### src/rtl/alu_seq_pkg.sv
// rtl/alu_seq_pkg.sv - op encodings, FSM states and helpers for the ALU control sequencer
package alu_seq_pkg;

    localparam int OP_W        = 4;
    localparam int NUM_STROBES = 10;

    typedef enum logic [OP_W-1:0] {
        OP_CLR = 4'd0,
        OP_ADD = 4'd1,
        OP_SUB = 4'd2,
        OP_MUL = 4'd3,
        OP_DIV = 4'd4,
        OP_SHR = 4'd5,
        OP_SHL = 4'd6,
        OP_AND = 4'd7,
        OP_OR  = 4'd8,
        OP_NOT = 4'd9
    } op_e;

    typedef enum logic [2:0] {
        ST_IDLE  = 3'd0,
        ST_ISSUE = 3'd1,
        ST_SHIFT = 3'd2,
        ST_WAIT  = 3'd3,
        ST_DONE  = 3'd4
    } state_e;

    function automatic logic is_shift(input logic [OP_W-1:0] op);
        return (op == OP_SHR) || (op == OP_SHL);
    endfunction

    function automatic logic is_muldiv(input logic [OP_W-1:0] op);
        return (op == OP_MUL) || (op == OP_DIV);
    endfunction

endpackage

### src/rtl/alu_seq_strobe_dec.sv
// rtl/alu_seq_strobe_dec.sv - combinational op to one-hot strobe vector with illegal-op flag
module alu_seq_strobe_dec
    import alu_seq_pkg::*;
(
    input  logic [OP_W-1:0]        op,
    output logic [NUM_STROBES-1:0] strobe,
    output logic                   illegal
);

    // Bit i of the vector corresponds to op code i (CLR..NOT).
    always_comb begin
        strobe = '0;
        for (int i = 0; i < NUM_STROBES; i++) begin
            if (op == OP_W'(i)) begin
                strobe[i] = 1'b1;
            end
        end
        illegal = ~|strobe;
    end

endmodule

### src/rtl/alu_acc_seq.sv
// rtl/alu_acc_seq.sv - ALU/ACC control sequencer driving one-hot strobes C8..C21
// Optional divide-by-zero rejection is enabled by defining ALU_SEQ_DIV0_CHK_EN.
module alu_acc_seq
    import alu_seq_pkg::*;
#(
    parameter int MULDIV_WAIT = 2,
    parameter int AMT_W       = 4
) (
    input  logic             clk,
    input  logic             rst,
    input  logic             cmd_valid,
    output logic             cmd_ready,
    input  logic [3:0]       cmd_op,
    input  logic [AMT_W-1:0] cmd_amt,
    input  logic             br_zero,
    output logic             c8,
    output logic             c9,
    output logic             c13,
    output logic             c15,
    output logic             c16,
    output logic             c17,
    output logic             c18,
    output logic             c19,
    output logic             c20,
    output logic             c21,
    output logic             busy,
    output logic             done,
    output logic             err
);

    localparam int WAIT_W    = (MULDIV_WAIT > 1) ? $clog2(MULDIV_WAIT) : 1;
    localparam int WAIT_LOAD = (MULDIV_WAIT > 0) ? MULDIV_WAIT - 1 : 0;

    state_e                 state_q, state_d;
    logic [OP_W-1:0]        op_q, op_d;
    logic [AMT_W-1:0]       shift_cnt_q, shift_cnt_d;
    logic [WAIT_W-1:0]      wait_cnt_q, wait_cnt_d;
    logic [NUM_STROBES-1:0] strobe_q, strobe_d;
    logic                   fault_q, fault_d;
    logic                   err_q, err_d;
    logic                   done_q, done_d;
    logic                   busy_q, busy_d;
    logic                   ready_q, ready_d;

    logic [NUM_STROBES-1:0] dec_strobe;
    logic                   dec_illegal;
    logic                   div0;
    logic                   accept;

    alu_seq_strobe_dec u_dec (
        .op      (cmd_op),
        .strobe  (dec_strobe),
        .illegal (dec_illegal)
    );

`ifdef ALU_SEQ_DIV0_CHK_EN
    assign div0 = (cmd_op == OP_DIV) && br_zero;
`else
    logic unused_br_zero;
    assign unused_br_zero = br_zero;
    assign div0           = 1'b0;
`endif

    assign accept = cmd_valid && ready_q;

    always_comb begin
        state_d     = state_q;
        op_d        = op_q;
        shift_cnt_d = shift_cnt_q;
        wait_cnt_d  = wait_cnt_q;
        fault_d     = fault_q;
        err_d       = err_q;
        strobe_d    = '0;

        case (state_q)
            ST_IDLE: begin
                if (accept) begin
                    state_d     = ST_ISSUE;
                    op_d        = cmd_op;
                    err_d       = 1'b0;
                    fault_d     = dec_illegal || div0;
                    // Counter holds strobes still owed after the ISSUE cycle.
                    shift_cnt_d = (cmd_amt == '0) ? '0 : cmd_amt - AMT_W'(1);
                    strobe_d    = dec_strobe;
                    if ((is_shift(cmd_op) && (cmd_amt == '0)) || div0) begin
                        strobe_d = '0;
                    end
                end
            end
            ST_ISSUE: begin
                if (fault_q) begin
                    state_d = ST_DONE;
                    err_d   = 1'b1;
                end else if (is_shift(op_q) && (shift_cnt_q != '0)) begin
                    state_d     = ST_SHIFT;
                    shift_cnt_d = shift_cnt_q - AMT_W'(1);
                    strobe_d    = strobe_q;
                end else if (is_muldiv(op_q) && (MULDIV_WAIT > 0)) begin
                    state_d    = ST_WAIT;
                    wait_cnt_d = WAIT_W'(WAIT_LOAD);
                end else begin
                    state_d = ST_DONE;
                end
            end
            ST_SHIFT: begin
                if (shift_cnt_q != '0) begin
                    shift_cnt_d = shift_cnt_q - AMT_W'(1);
                    strobe_d    = strobe_q;
                end else begin
                    state_d = ST_DONE;
                end
            end
            ST_WAIT: begin
                if (wait_cnt_q == '0) begin
                    state_d = ST_DONE;
                end else begin
                    wait_cnt_d = wait_cnt_q - WAIT_W'(1);
                end
            end
            ST_DONE: begin
                state_d = ST_IDLE;
            end
            default: begin
                state_d = ST_IDLE;
            end
        endcase

        // Status outputs are registered from the next state so they align with it.
        done_d  = (state_d == ST_DONE);
        busy_d  = (state_d != ST_IDLE);
        ready_d = (state_d == ST_IDLE);
    end

    always_ff @(posedge clk or posedge rst) begin
        if (rst) begin
            state_q     <= ST_IDLE;
            op_q        <= '0;
            shift_cnt_q <= '0;
            wait_cnt_q  <= '0;
            strobe_q    <= '0;
            fault_q     <= 1'b0;
            err_q       <= 1'b0;
            done_q      <= 1'b0;
            busy_q      <= 1'b0;
            ready_q     <= 1'b1;
        end else begin
            state_q     <= state_d;
            op_q        <= op_d;
            shift_cnt_q <= shift_cnt_d;
            wait_cnt_q  <= wait_cnt_d;
            strobe_q    <= strobe_d;
            fault_q     <= fault_d;
            err_q       <= err_d;
            done_q      <= done_d;
            busy_q      <= busy_d;
            ready_q     <= ready_d;
        end
    end

    assign c8        = strobe_q[0];
    assign c9        = strobe_q[1];
    assign c13       = strobe_q[2];
    assign c15       = strobe_q[3];
    assign c16       = strobe_q[4];
    assign c17       = strobe_q[5];
    assign c18       = strobe_q[6];
    assign c19       = strobe_q[7];
    assign c20       = strobe_q[8];
    assign c21       = strobe_q[9];
    assign busy      = busy_q;
    assign done      = done_q;
    assign err       = err_q;
    assign cmd_ready = ready_q;

endmodule

### config.mk
export PLATFORM = ihp-sg13g2
export DESIGN_NAME = alu_acc_seq
export DESIGN_NICKNAME = d
export VERILOG_FILES = /design/src/rtl/alu_seq_pkg.sv /design/src/rtl/alu_seq_strobe_dec.sv /design/src/rtl/alu_acc_seq.sv
export SDC_FILE = /design/constraint.sdc
export NUM_CORES = 1
export LEC_CHECK = 0
export ABC_CLOCK_PERIOD_IN_PS = 1400
export BUFFER_PORTS_ARGS = -buffer_cell sg13g2_buf_2
export CORE_AREA = 22 22 92 129
export CTS_CLUSTER_DIAMETER = 120
export CTS_CLUSTER_SIZE = 6
export DETAILED_ROUTE_END_ITERATION = 8
export DIE_AREA = 0 0 114 151
export HOLD_SLACK_MARGIN = 0.03
export SYNTH_ARGS = -nofsm -noshare
export SYNTH_HDL_FRONTEND = slang
export SYNTH_SLANG_ARGS = --single-unit
### constraint.sdc
create_clock -name clk -period 1.4 [get_ports clk]
set_input_delay 0.14 -clock clk [delete_from_list [all_inputs] [get_ports clk]]
set_output_delay 0.14 -clock clk [all_outputs]
set_load 0.01 [all_outputs]
==> out/results.ini, run 1 <==
[detailed_routing]
dr.pass1.iters = 4
routed-via-count = 1097
ant_nets = 0
avgRoutedWirePerCell_um = 23.1
drt_iter0_markers = 74
via_per_inst = 5.99
drc_errors = 0
drt-total-wl_mm = 4.22

[final_layout]
fill_cells = 497
seq_area_mm2 = 0.00127
fin_cells = 183
final_nets = 195
drive_gt1_frac = 0.175
area_delta_synth_final_pct = 11.9
diodes = 0
multi_input_area_mm2 = 0.00101
utilization = 0.370

[timing]
period_share = 0.870
slew_violations = 0
fin_crit_ns = 1.22
skew_ns = 0.00326
drv_fanout = 0
final_hold_viol_count = 0
slew-limit-headroom = 0.898
rsz0062_at_grt = false
max_freq_mhz = 821
worst_pin_slew_ns = 0.256
setup_tns_ns = 0
final-setup-viol-count = 0

[logic_synthesis]
synth.yosys.seq_area_share = 0.522
synth_top_area_frac = 0.522
yosysWarnings = 1
yosysUniqueCellTypes = 27
synthTopCellsByArea = dfrbpq_1 (52%), o21ai_1 (9.7%), nand2_1 (4.5%)
synthCells = 147
syn-num-nets = 159
synth.avg_cell_area_um2 = 16.6
synth_largest_area_cell = dfrbpq_1
synth_area_mm2 = 0.00244
ys_ff_latch = 26

[flow_run]
cap_violations = 0

[power]
power_frac_seq = 0.591
total_power_mw = 2.44
p_leak_nw = 297
p_per_area_mw_per_mm2 = 895
peakVddDrop_mv = 5.93
switching_share = 0.272
p_clk_frac = 0.121
power_switching_uw = 664
p_comb_frac = 0.288
intPower_mw = 1.78

[clock_tree]
max-clock-path-buffers = 2
clk_pin_slew_ns = 0.05
cts_setup_buffers = 0
clock_latency_ns = 0.20
root_buffer = buf_4
cts_made_buffers = 5
cts_resized = 0
h-tree-depth = 2
cts_tree = done
postCtsHoldBufs = 0
numClockSinks = 26

[worst_setup_path]
criticalPathCategory = flip-flop to flip-flop
startpoint_type = flip-flop
r2r_cells = 6
cp-end-kind = flip-flop
crit_fanout = 8
crit_arrival_ns = 1.30
required_ns = 1.49

[floorplanning]
die_h_um = 151
io_pins = 26
rows = 28
initial_core_util = 0.331
core_mm2 = 0.00737
die_width_um = 114
nWellTaps = 0
die_area_mm2 = 0.0172

[hold_path]
hold_path_depth = 2
min_path_type = primary input to flip-flop

[global_routing]
antenna_found_initial = 0
grt_pass1_vias = 1122
grtUsageTotal = 0.0385
grt_max_degree = 9
grt.overflow.total = 0
grt_pass1_wl_mm = 6.94

[placement]
post-dp-hpwl_mm = 3.46
dp.cells = 176
io_buffers = 24
gp_congestion = 0.475

[status]
status = finished, final reports clean

-- cells in the final DEF, fill, tap and decap left out, types with 2 or more instances in the layout --
cell	netlist	layout
nor3_1	3	3
nand2_1	15	15
inv_1	12	14
a221oi_1	2	2
nor2b_1	6	6
mux2_1	4	4
or2_1	3	3
dfrbpq_1	26	26
a22oi_1	4	4
o21ai_1	26	26
a21o_1	4	4
nand3b_1	3	3
buf_4	2	5
nand2b_1	6	6
nor2_1	5	5
buf_2	1	25
nand3_1	6	6
a21oi_1	9	9
buf_1	0	9
-- critical path, cell delays in order (launching register included) --
cell and delay [ns]:
dfrbpq_1 0.23, xor2_1 0.14, nand3_1 0.12, a221oi_1 0.20
buf_1 0.20, a21oi_1 0.09, a21o_1 0.11
-- through the flow --
stage | hold WS (ns) | area [µm²] | setup slack [ns]
3_3_place_gp | 0.272 | 2650 | 0.220
3_5_place_dp | 0.278 | 2650 | 0.207
2_1_floorplan | 0.251 | 2440 | 0.385
6_report | 0.161 | 2730 | 0.182
4_1_cts | 0.153 | 2730 | 0.194
5_1_grt | 0.155 | 2730 | 0.0520
-- power groups by stage --
| stage | registers (mW) | logic (mW) | clock network (mW) |
|---|---|---|---|
| global route | 1.46 | 0.794 | 0.330 |
| detailed placement | 1.46 | 0.704 | 0 |
| CTS | 1.44 | 0.707 | 0.310 |
| floorplan | 1.43 | 0.587 | 0 |
| global placement | 1.46 | 0.701 | 0 |
| finish | 1.44 | 0.703 | 0.295 |
-- cells by family (layout without fill, tap and decap cells) --
| family | after synthesis | after routing | synth area share |
|---|---|---|---|
| and+or+nand+nor | 54 | 54 | 0.199 |
| AOI/OAI and AO/OA | 45 | 45 | 0.181 |
| xor gates and xnor gates | 1 | 1 | 0.00595 |
| buffers and inverters | 17 | 53 | 0.0618 |
| muxes | 4 | 4 | 0.0298 |
| DFF | 26 | 26 | 0.522 |
-- synthesized netlist by cell type --
cell type	number
mux2_1	4
nor2_2	1
nor2_1	5
nand4_1	1
buf_8	2
a221oi_1	2
or2_1	3
xor2_1	1
and2_1	1
or4_1	1
buf_4	2
buf_2	1
inv_1	12
nor2b_1	6
nor4_1	1
or4_2	1
nand3b_1	3
a21o_1	4
o21ai_1	26
nand3_1	6
a22oi_1	4
nand2_1	15
or3_1	1
a21oi_1	9
dfrbpq_1	26
nor3_1	3
nand2b_1	6
-- worst paths after layout --
check                                                  end               startpoint  slack (ns)
worst max-delay path            shift_cnt_q[2]$_DFFE_PP0P_      op_q[0]$_DFFE_PP0P_        0.18
worst min-delay path                   op_q[3]$_DFFE_PP0P_                cmd_op[3]        0.16
worst max register to register  shift_cnt_q[2]$_DFFE_PP0P_      op_q[0]$_DFFE_PP0P_        0.18
worst min register to register     strobe_q[9]$_DFFE_PP0P_  strobe_q[9]$_DFFE_PP0P_        0.29
max in group asynchronous                  err$_DFFE_PP0P_                      rst        0.86
min in group asynchronous              op_q[1]$_DFFE_PP0P_                      rst        0.25
-- metal layers --
metal   up-vias  track usage  routed length, µm
Metal5        -            0                  0
Metal4        0            0                 39
Metal3       10       0.0532               1680
Metal2      478        0.108               2500
Metal1      609            -                  -
-- flip-flops by register name, summed over array words and instances (netlist names) --
register / cells
strobe_q: 10
op_q: 4
shift_cnt_q: 4
state_q: 2
busy: 1
cmd_ready: 1
done: 1
err: 1
fault_q: 1
wait_cnt_q: 1
-- layout make-up --
type	count	share of cell area
Sequential cell	26	0.467
Multi-Input combinational cell	104	0.372
Inverter	12	0.0239
Timing Repair Buffer	34	0.107
Clock inverter	2	0.00399
Clock buffer	5	0.0266
(Power assumes the default switching activity.)
==> inputs of run 2 (changes only) <==
--- a/config.mk
+++ b/config.mk
@@ -5,13 +5,14 @@
 export SDC_FILE = /design/constraint.sdc
 export NUM_CORES = 1
 export LEC_CHECK = 0
+export ABC_AREA = 1
 export ABC_CLOCK_PERIOD_IN_PS = 1400
 export BUFFER_PORTS_ARGS = -buffer_cell sg13g2_buf_2
-export CORE_AREA = 22 22 92 129
+export CORE_AREA = 22 22 92 130
 export CTS_CLUSTER_DIAMETER = 120
 export CTS_CLUSTER_SIZE = 6
 export DETAILED_ROUTE_END_ITERATION = 8
-export DIE_AREA = 0 0 114 151
+export DIE_AREA = 0 0 114 152
 export HOLD_SLACK_MARGIN = 0.03
 export SYNTH_ARGS = -nofsm -noshare
 export SYNTH_HDL_FRONTEND = slang
==> run 2 against run 1 <==
  * Cell count grew 15%
  * Core utilization grew 0.91 points
  * First-iteration DRC count shrank 43%
  * Register-to-register slack gained 0.09 ns
  * Critical path type unchanged
  * Total power shrank 4.1%
  * Worst setup slack gained 0.090 ns
  * Cell area grew 2.5%
==> out/results.ini, run 2 <==
[status]
status = finished, final reports clean

[floorplanning]
die_width_um = 114
rows = 28
nWellTaps = 0
initial_core_util = 0.337
die_area_mm2 = 0.0173
core_mm2 = 0.00737
io_pins = 26
die_h_um = 152

[power]
peakVddDrop_mv = 5.92
switching_share = 0.275
power_frac_seq = 0.592
intPower_mw = 1.70
p_per_area_mw_per_mm2 = 837
power_switching_uw = 643
p_leak_nw = 284
p_clk_frac = 0.126
p_comb_frac = 0.282

[detailed_routing]
ant_nets = 0
drc_errors = 0
drt_iter0_markers = 42
drt-metal2-wl_mm = 2.80
dr.pass1.iters = 4
routed-via-count = 1152
highest_layer = Metal4
wl_metal4_um = 67
wl_metal3_mm = 1.58
via_per_inst = 5.49
drt-total-wl_mm = 4.45
avgRoutedWirePerCell_um = 21.2

[final_layout]
final_common_cell = nand2_1
drive_gt1_frac = 0.171
top_register = strobe_q
area_delta_synth_final_pct = 12.6
layout_common_cells = nand2_1 (53), dfrbpq_1 (26), inv_1 (24), buf_2 (24), nand3_1 (16)
reg_top3 = strobe_q: 10 flops, op_q: 4 flops, shift_cnt_q: 4 flops
largest_reg_flops = 10
fill_cells = 528
diodes = 0
final_nets = 222
stdcell_area_mm2 = 0.00280

[placement]
gp_congestion = 0.494
post-dp-hpwl_mm = 3.68
io_buffers = 24
postPlaceCellArea_mm2 = 0.00271

[clock_tree]
max-clock-path-buffers = 2
root_buffer = buf_4
clock_latency_ns = 0.20
clk_pin_slew_ns = 0.05
h-tree-depth = 2
cts_tree = done
cts_made_buffers = 5
postCtsHoldBufs = 0
cts_resized = 0
numClockSinks = 26
cts_setup_buffers = 0

[global_routing]
grt_pass1_wl_mm = 7.11
grt_pass1_vias = 1125
antenna_found_initial = 0
grt.overflow.total = 0
grtUsageTotal = 0.0385
grt_max_degree = 9

[logic_synthesis]
synth.avg_cell_area_um2 = 14.2
synth_common_cells = nand2_1 (53), dfrbpq_1 (26), inv_1 (22), nand3_1 (16), nor2_1 (12)
syn-num-nets = 187
yosysMostFrequentCell = nand2_1
synth.yosys.seq_area_share = 0.513
synthTopCellsByArea = dfrbpq_1 (51%), nand2_1 (15%), nand3_1 (5.8%)
synthCells = 175
synth_top_area_frac = 0.513
synth_flop_cell = dfrbpq_1
synth_area_mm2 = 0.00248
ys_ff_latch = 26
synth_largest_area_cell = dfrbpq_1
yosysUniqueCellTypes = 18
yosysWarnings = 1

[timing]
final-setup-viol-count = 0
rsz0062_at_grt = false
period_share = 0.806
drv_fanout = 0
fin_crit_ns = 1.13
setup_tns_ns = 0
slew_violations = 0
slew-limit-headroom = 0.914
final_hold_viol_count = 0
max_freq_mhz = 887
skew_ns = 0.00603
worst_pin_slew_ns = 0.216

[flow_run]
cap_violations = 0

[worst_setup_path]
crit_fanout = 6
required_ns = 1.47
cp-end-kind = flip-flop
rrSetupSlack_ns = 0.27
criticalPathCategory = flip-flop to flip-flop
r2r_cells = 8
crit_arrival_ns = 1.20
worstReg2RegStart = done$_DFF_PP0_
worstReg2RegEnd = strobe_q[2]$_DFFE_PP0P_
startpoint_type = flip-flop

[hold_path]
min_path_type = primary input to flip-flop
worstHoldEndpoint = strobe_q[5]$_DFFE_PP0P_
hold_path_depth = 3
min_from = cmd_op[0]

==> run 2: worst max path at each step <==
stage / startpoint / to / slack (ns)
2_1_floorplan: done$_DFF_PP0_ / strobe_q[3]$_DFFE_PP0P_ / 0.44
3_3_place_gp: done$_DFF_PP0_ / strobe_q[7]$_DFFE_PP0P_ / 0.29
5_1_grt: op_q[2]$_DFFE_PP0P_ / strobe_q[2]$_DFFE_PP0P_ / 0.16
4_1_cts: done$_DFF_PP0_ / strobe_q[7]$_DFFE_PP0P_ / 0.25
6_report: done$_DFF_PP0_ / strobe_q[2]$_DFFE_PP0P_ / 0.27
3_5_place_dp: done$_DFF_PP0_ / strobe_q[7]$_DFFE_PP0P_ / 0.26
==> run 2: logic make-up (layout without fill, tap and decap cells) <==
logic type             after synthesis  in the layout  synth area share
AND/OR/NAND/NOR                    106            106             0.348
flip-flops                          26             26             0.513
buffers and inverters               24             59            0.0614
AO/OA/AOI/OAI                       16             16            0.0599
XOR/XNOR                             3              3            0.0175
==> run 2: routing by layer <==
layer	GRT usage	up-vias
Metal1	-	643
Metal2	0.114	495
Metal3	0.0474	14
Metal4	0	0
Metal5	0	-
==> run 2: critical path, stage by stage, from the launching register on <==
cell and delay [ns]:
dfrbpq_1 0.21, nor2_2 0.10, nand2_2 0.10, nor2_2 0.07
inv_1 0.04, o21ai_1 0.19, buf_1 0.18, nand2_1 0.07
o21ai_1 0.04
==> run 2: cell type report <==
cell class	count	area (µm²)	share of cell area
Clock buffer	5	72.6	0.0260
Clock inverter	2	10.9	0.00389
Inverter	22	120	0.0428
Multi-Input combinational cell	125	1060	0.378
Sequential cell	26	1270	0.456
Timing Repair Buffer	30	261	0.0934
==> run 2: power groups by stage <==
stage	Combinational (mW)	Sequential (mW)	Clock, mW
finish	0.660	1.39	0.294
global route	0.752	1.40	0.331
CTS	0.671	1.39	0.305
detailed placement	0.664	1.40	0
global placement	0.649	1.40	0
floorplan	0.490	1.39	0
==> run 2: metrics by stage <==
stage,setup slack [ns],util,hold WS [ns],instances,power (mW)
3_5_place_dp,0.261,0.368,0.282,203,2.07
6_report,0.272,0.380,0.156,210,2.34
4_1_cts,0.248,0.380,0.151,210,2.36
3_3_place_gp,0.290,0.368,0.277,203,2.05
2_1_floorplan,0.437,-,0.247,175,1.88
5_1_grt,0.157,0.380,0.151,210,2.49
==> inputs of run 3 (changes only) <==
--- a/config.mk
+++ b/config.mk
@@ -6,7 +6,7 @@
 export NUM_CORES = 1
 export LEC_CHECK = 0
 export ABC_AREA = 1
-export ABC_CLOCK_PERIOD_IN_PS = 1400
+export ABC_CLOCK_PERIOD_IN_PS = 1100
 export BUFFER_PORTS_ARGS = -buffer_cell sg13g2_buf_2
 export CORE_AREA = 22 22 92 130
 export CTS_CLUSTER_DIAMETER = 120
==> constraint.sdc (replaced) <==
create_clock -name clk -period 1.1 [get_ports clk]
set_input_delay 0.11 -clock clk [delete_from_list [all_inputs] [get_ports clk]]
set_output_delay 0.11 -clock clk [all_outputs]
set_load 0.01 [all_outputs]
==> run 3 against run 2 <==
  * Count of clock-buffer cells in the layout stayed put
  * Worst setup slack worse by 0.20 ns
  * Wire length stayed put
  * Via count is 1.4% higher
  * First-iteration DRC count is 62% higher
  * Critical endpoint is now busy$_DFF_PP0_
  * Largest power group unchanged
  * Highest routed layer unchanged
==> out/results.ini, run 3 (synthesized netlist as in run 2, its figures left out) <==
[status]
status = finished, final reports clean

[floorplanning]
rows = 28
io_pins = 26
die_area_mm2 = 0.0173
nWellTaps = 0
die_h_um = 152
core_mm2 = 0.00737
initial_core_util = 0.337
die_width_um = 114

[power]
p_leak_nw = 285
peakVddDrop_mv = 9.05
intPower_mw = 2.23
power_frac_seq = 0.580
p_clk_frac = 0.122
power_switching_uw = 839
p_per_area_mw_per_mm2 = 1050
total_power_mw = 3.06
p_comb_frac = 0.298
switching_share = 0.274

[worst_setup_path]
critPathLaunch = shift_cnt_q[1]$_DFFE_PP0P_
crit_buf_inv = 1
crit_slowest_cell = dfrbpq_1
cpLargestDelayFamily = simple AND/OR/NAND/NOR gates
worstReg2RegStart = shift_cnt_q[1]$_DFFE_PP0P_
crit_chain = nor2_2 > nand3_1 > nand2_2 > o21ai_1 > buf_1 > nor2_1 > nand2_1
startpoint_type = flip-flop
crit_arrival_ns = 1.11
crit_fanout = 4
cp-end-kind = flip-flop
required_ns = 1.18
max_stage_delay_ns = 0.20
criticalPathCategory = flip-flop to flip-flop

[detailed_routing]
via_per_inst = 5.26
dr.pass1.iters = 4
ant_nets = 0
drt_iter0_markers = 68
avgRoutedWirePerCell_um = 20.0
drt-total-wl_mm = 4.45
drc_errors = 0
routed-via-count = 1168

[clock_tree]
cts_made_buffers = 5
h-tree-depth = 2
cts_tree = done
postCtsHoldBufs = 0
root_buffer = buf_4
numClockSinks = 26
clock_latency_ns = 0.20
clk_pin_slew_ns = 0.05
max-clock-path-buffers = 2

[timing]
worst_pin_slew_ns = 0.222
hold_slack_ns = 0.119
drv_fanout = 0
max_freq_mhz = 972
skew_ns = 0.00312
final_hold_viol_count = 0
final-setup-viol-count = 0
slew_violations = 0
setup_tns_ns = 0
period_share = 0.935
slew-limit-headroom = 0.912
fin_crit_ns = 1.03
setup_ws_ns = 0.0711
rsz0062_at_grt = true

[final_layout]
stdcell_area_mm2 = 0.00291
diodes = 0
utilization = 0.395
area_delta_synth_final_pct = 17.0
layout_common_cells = nand2_1 (52), buf_2 (28), inv_1 (23)
drive_gt1_frac = 0.212
fin_cells = 222
top_register = strobe_q
reg_top3 = strobe_q: 10 flops, op_q: 4 flops, shift_cnt_q: 4 flops
largest_reg_flops = 10
final_nets = 234
final_common_cell = nand2_1

[global_routing]
grt_pass1_vias = 1126
grt_pass1_wl_mm = 7.01
grt_max_degree = 9
grt.overflow.total = 0
antenna_found_initial = 0
grtUsageTotal = 0.0384

[placement]
gp_congestion = 0.494
postPlaceCellArea_mm2 = 0.00275
post-dp-hpwl_mm = 3.65
pre_cts_ws_ns = 0.0530
dp.cells = 208
io_buffers = 24

[hold_path]
min_from = cmd_op[3]
min_path_type = primary input to flip-flop

[flow_run]
cap_violations = 0

-- run 3: cell types whose count changed in the layout (fill, tap and decap cells not counted), sizes merged --
cell | previous run | this run
buf | 35 | 47
-- run 3: routing by layer --
metal   global-route usage  vias to the layer above  routed length, µm
Metal1                   -                      670                  -
Metal5                   0                        -                  0
Metal4                   0                        0                 55
Metal2               0.112                      486               2840
Metal3              0.0486                       12               1550
-- run 3: power groups by stage --
stage / registers, mW / clock network (mW) / logic, mW
final: 1.78 / 0.375 / 0.913
after detailed placement: 1.79 / 0 / 0.863
after global routing: 1.80 / 0.424 / 1.05
after global placement: 1.78 / 0 / 0.850
after CTS: 1.77 / 0.388 / 0.869
after floorplan: 1.77 / 0 / 0.624
-- run 3: area by class of cell --
type | instances | area, µm²
fillers | 496 | 4460
flip-flops and latches | 26 | 1280
multi-input cells | 125 | 1070
repair buffers | 42 | 356
inverters | 22 | 122
clock buffers | 5 | 72.6
clock inverters | 2 | 10.9
-- run 3: final timing paths --
kind | end | cells after the start | slack (ns)
min in group asynchronous | strobe_q[7]$_DFFE_PP0P_ | 2 | 0.25
worst max-delay path | busy$_DFF_PP0_ | 7 | 0.07
max in group asynchronous | cmd_ready$_DFF_PP1_ | 3 | 0.56
worst max register to register | busy$_DFF_PP0_ | 7 | 0.07
worst min register to register | strobe_q[0]$_DFFE_PP0P_ | 2 | 0.29
worst min-delay path | strobe_q[9]$_DFFE_PP0P_ | 3 | 0.12
-- run 3: tightest hold or removal path: stages --
cell	delay [ns]
buf_2	0.08
nand4_1	0.05
nand2_1	0.05
-- run 3: repair_timing --
| item | CTS | global route |
|---|---|---|
| resized for setup | 0 | 9 |
| endpoints found under the setup margin | 0 | 13 |
| setup buffers | 0 | 7 |
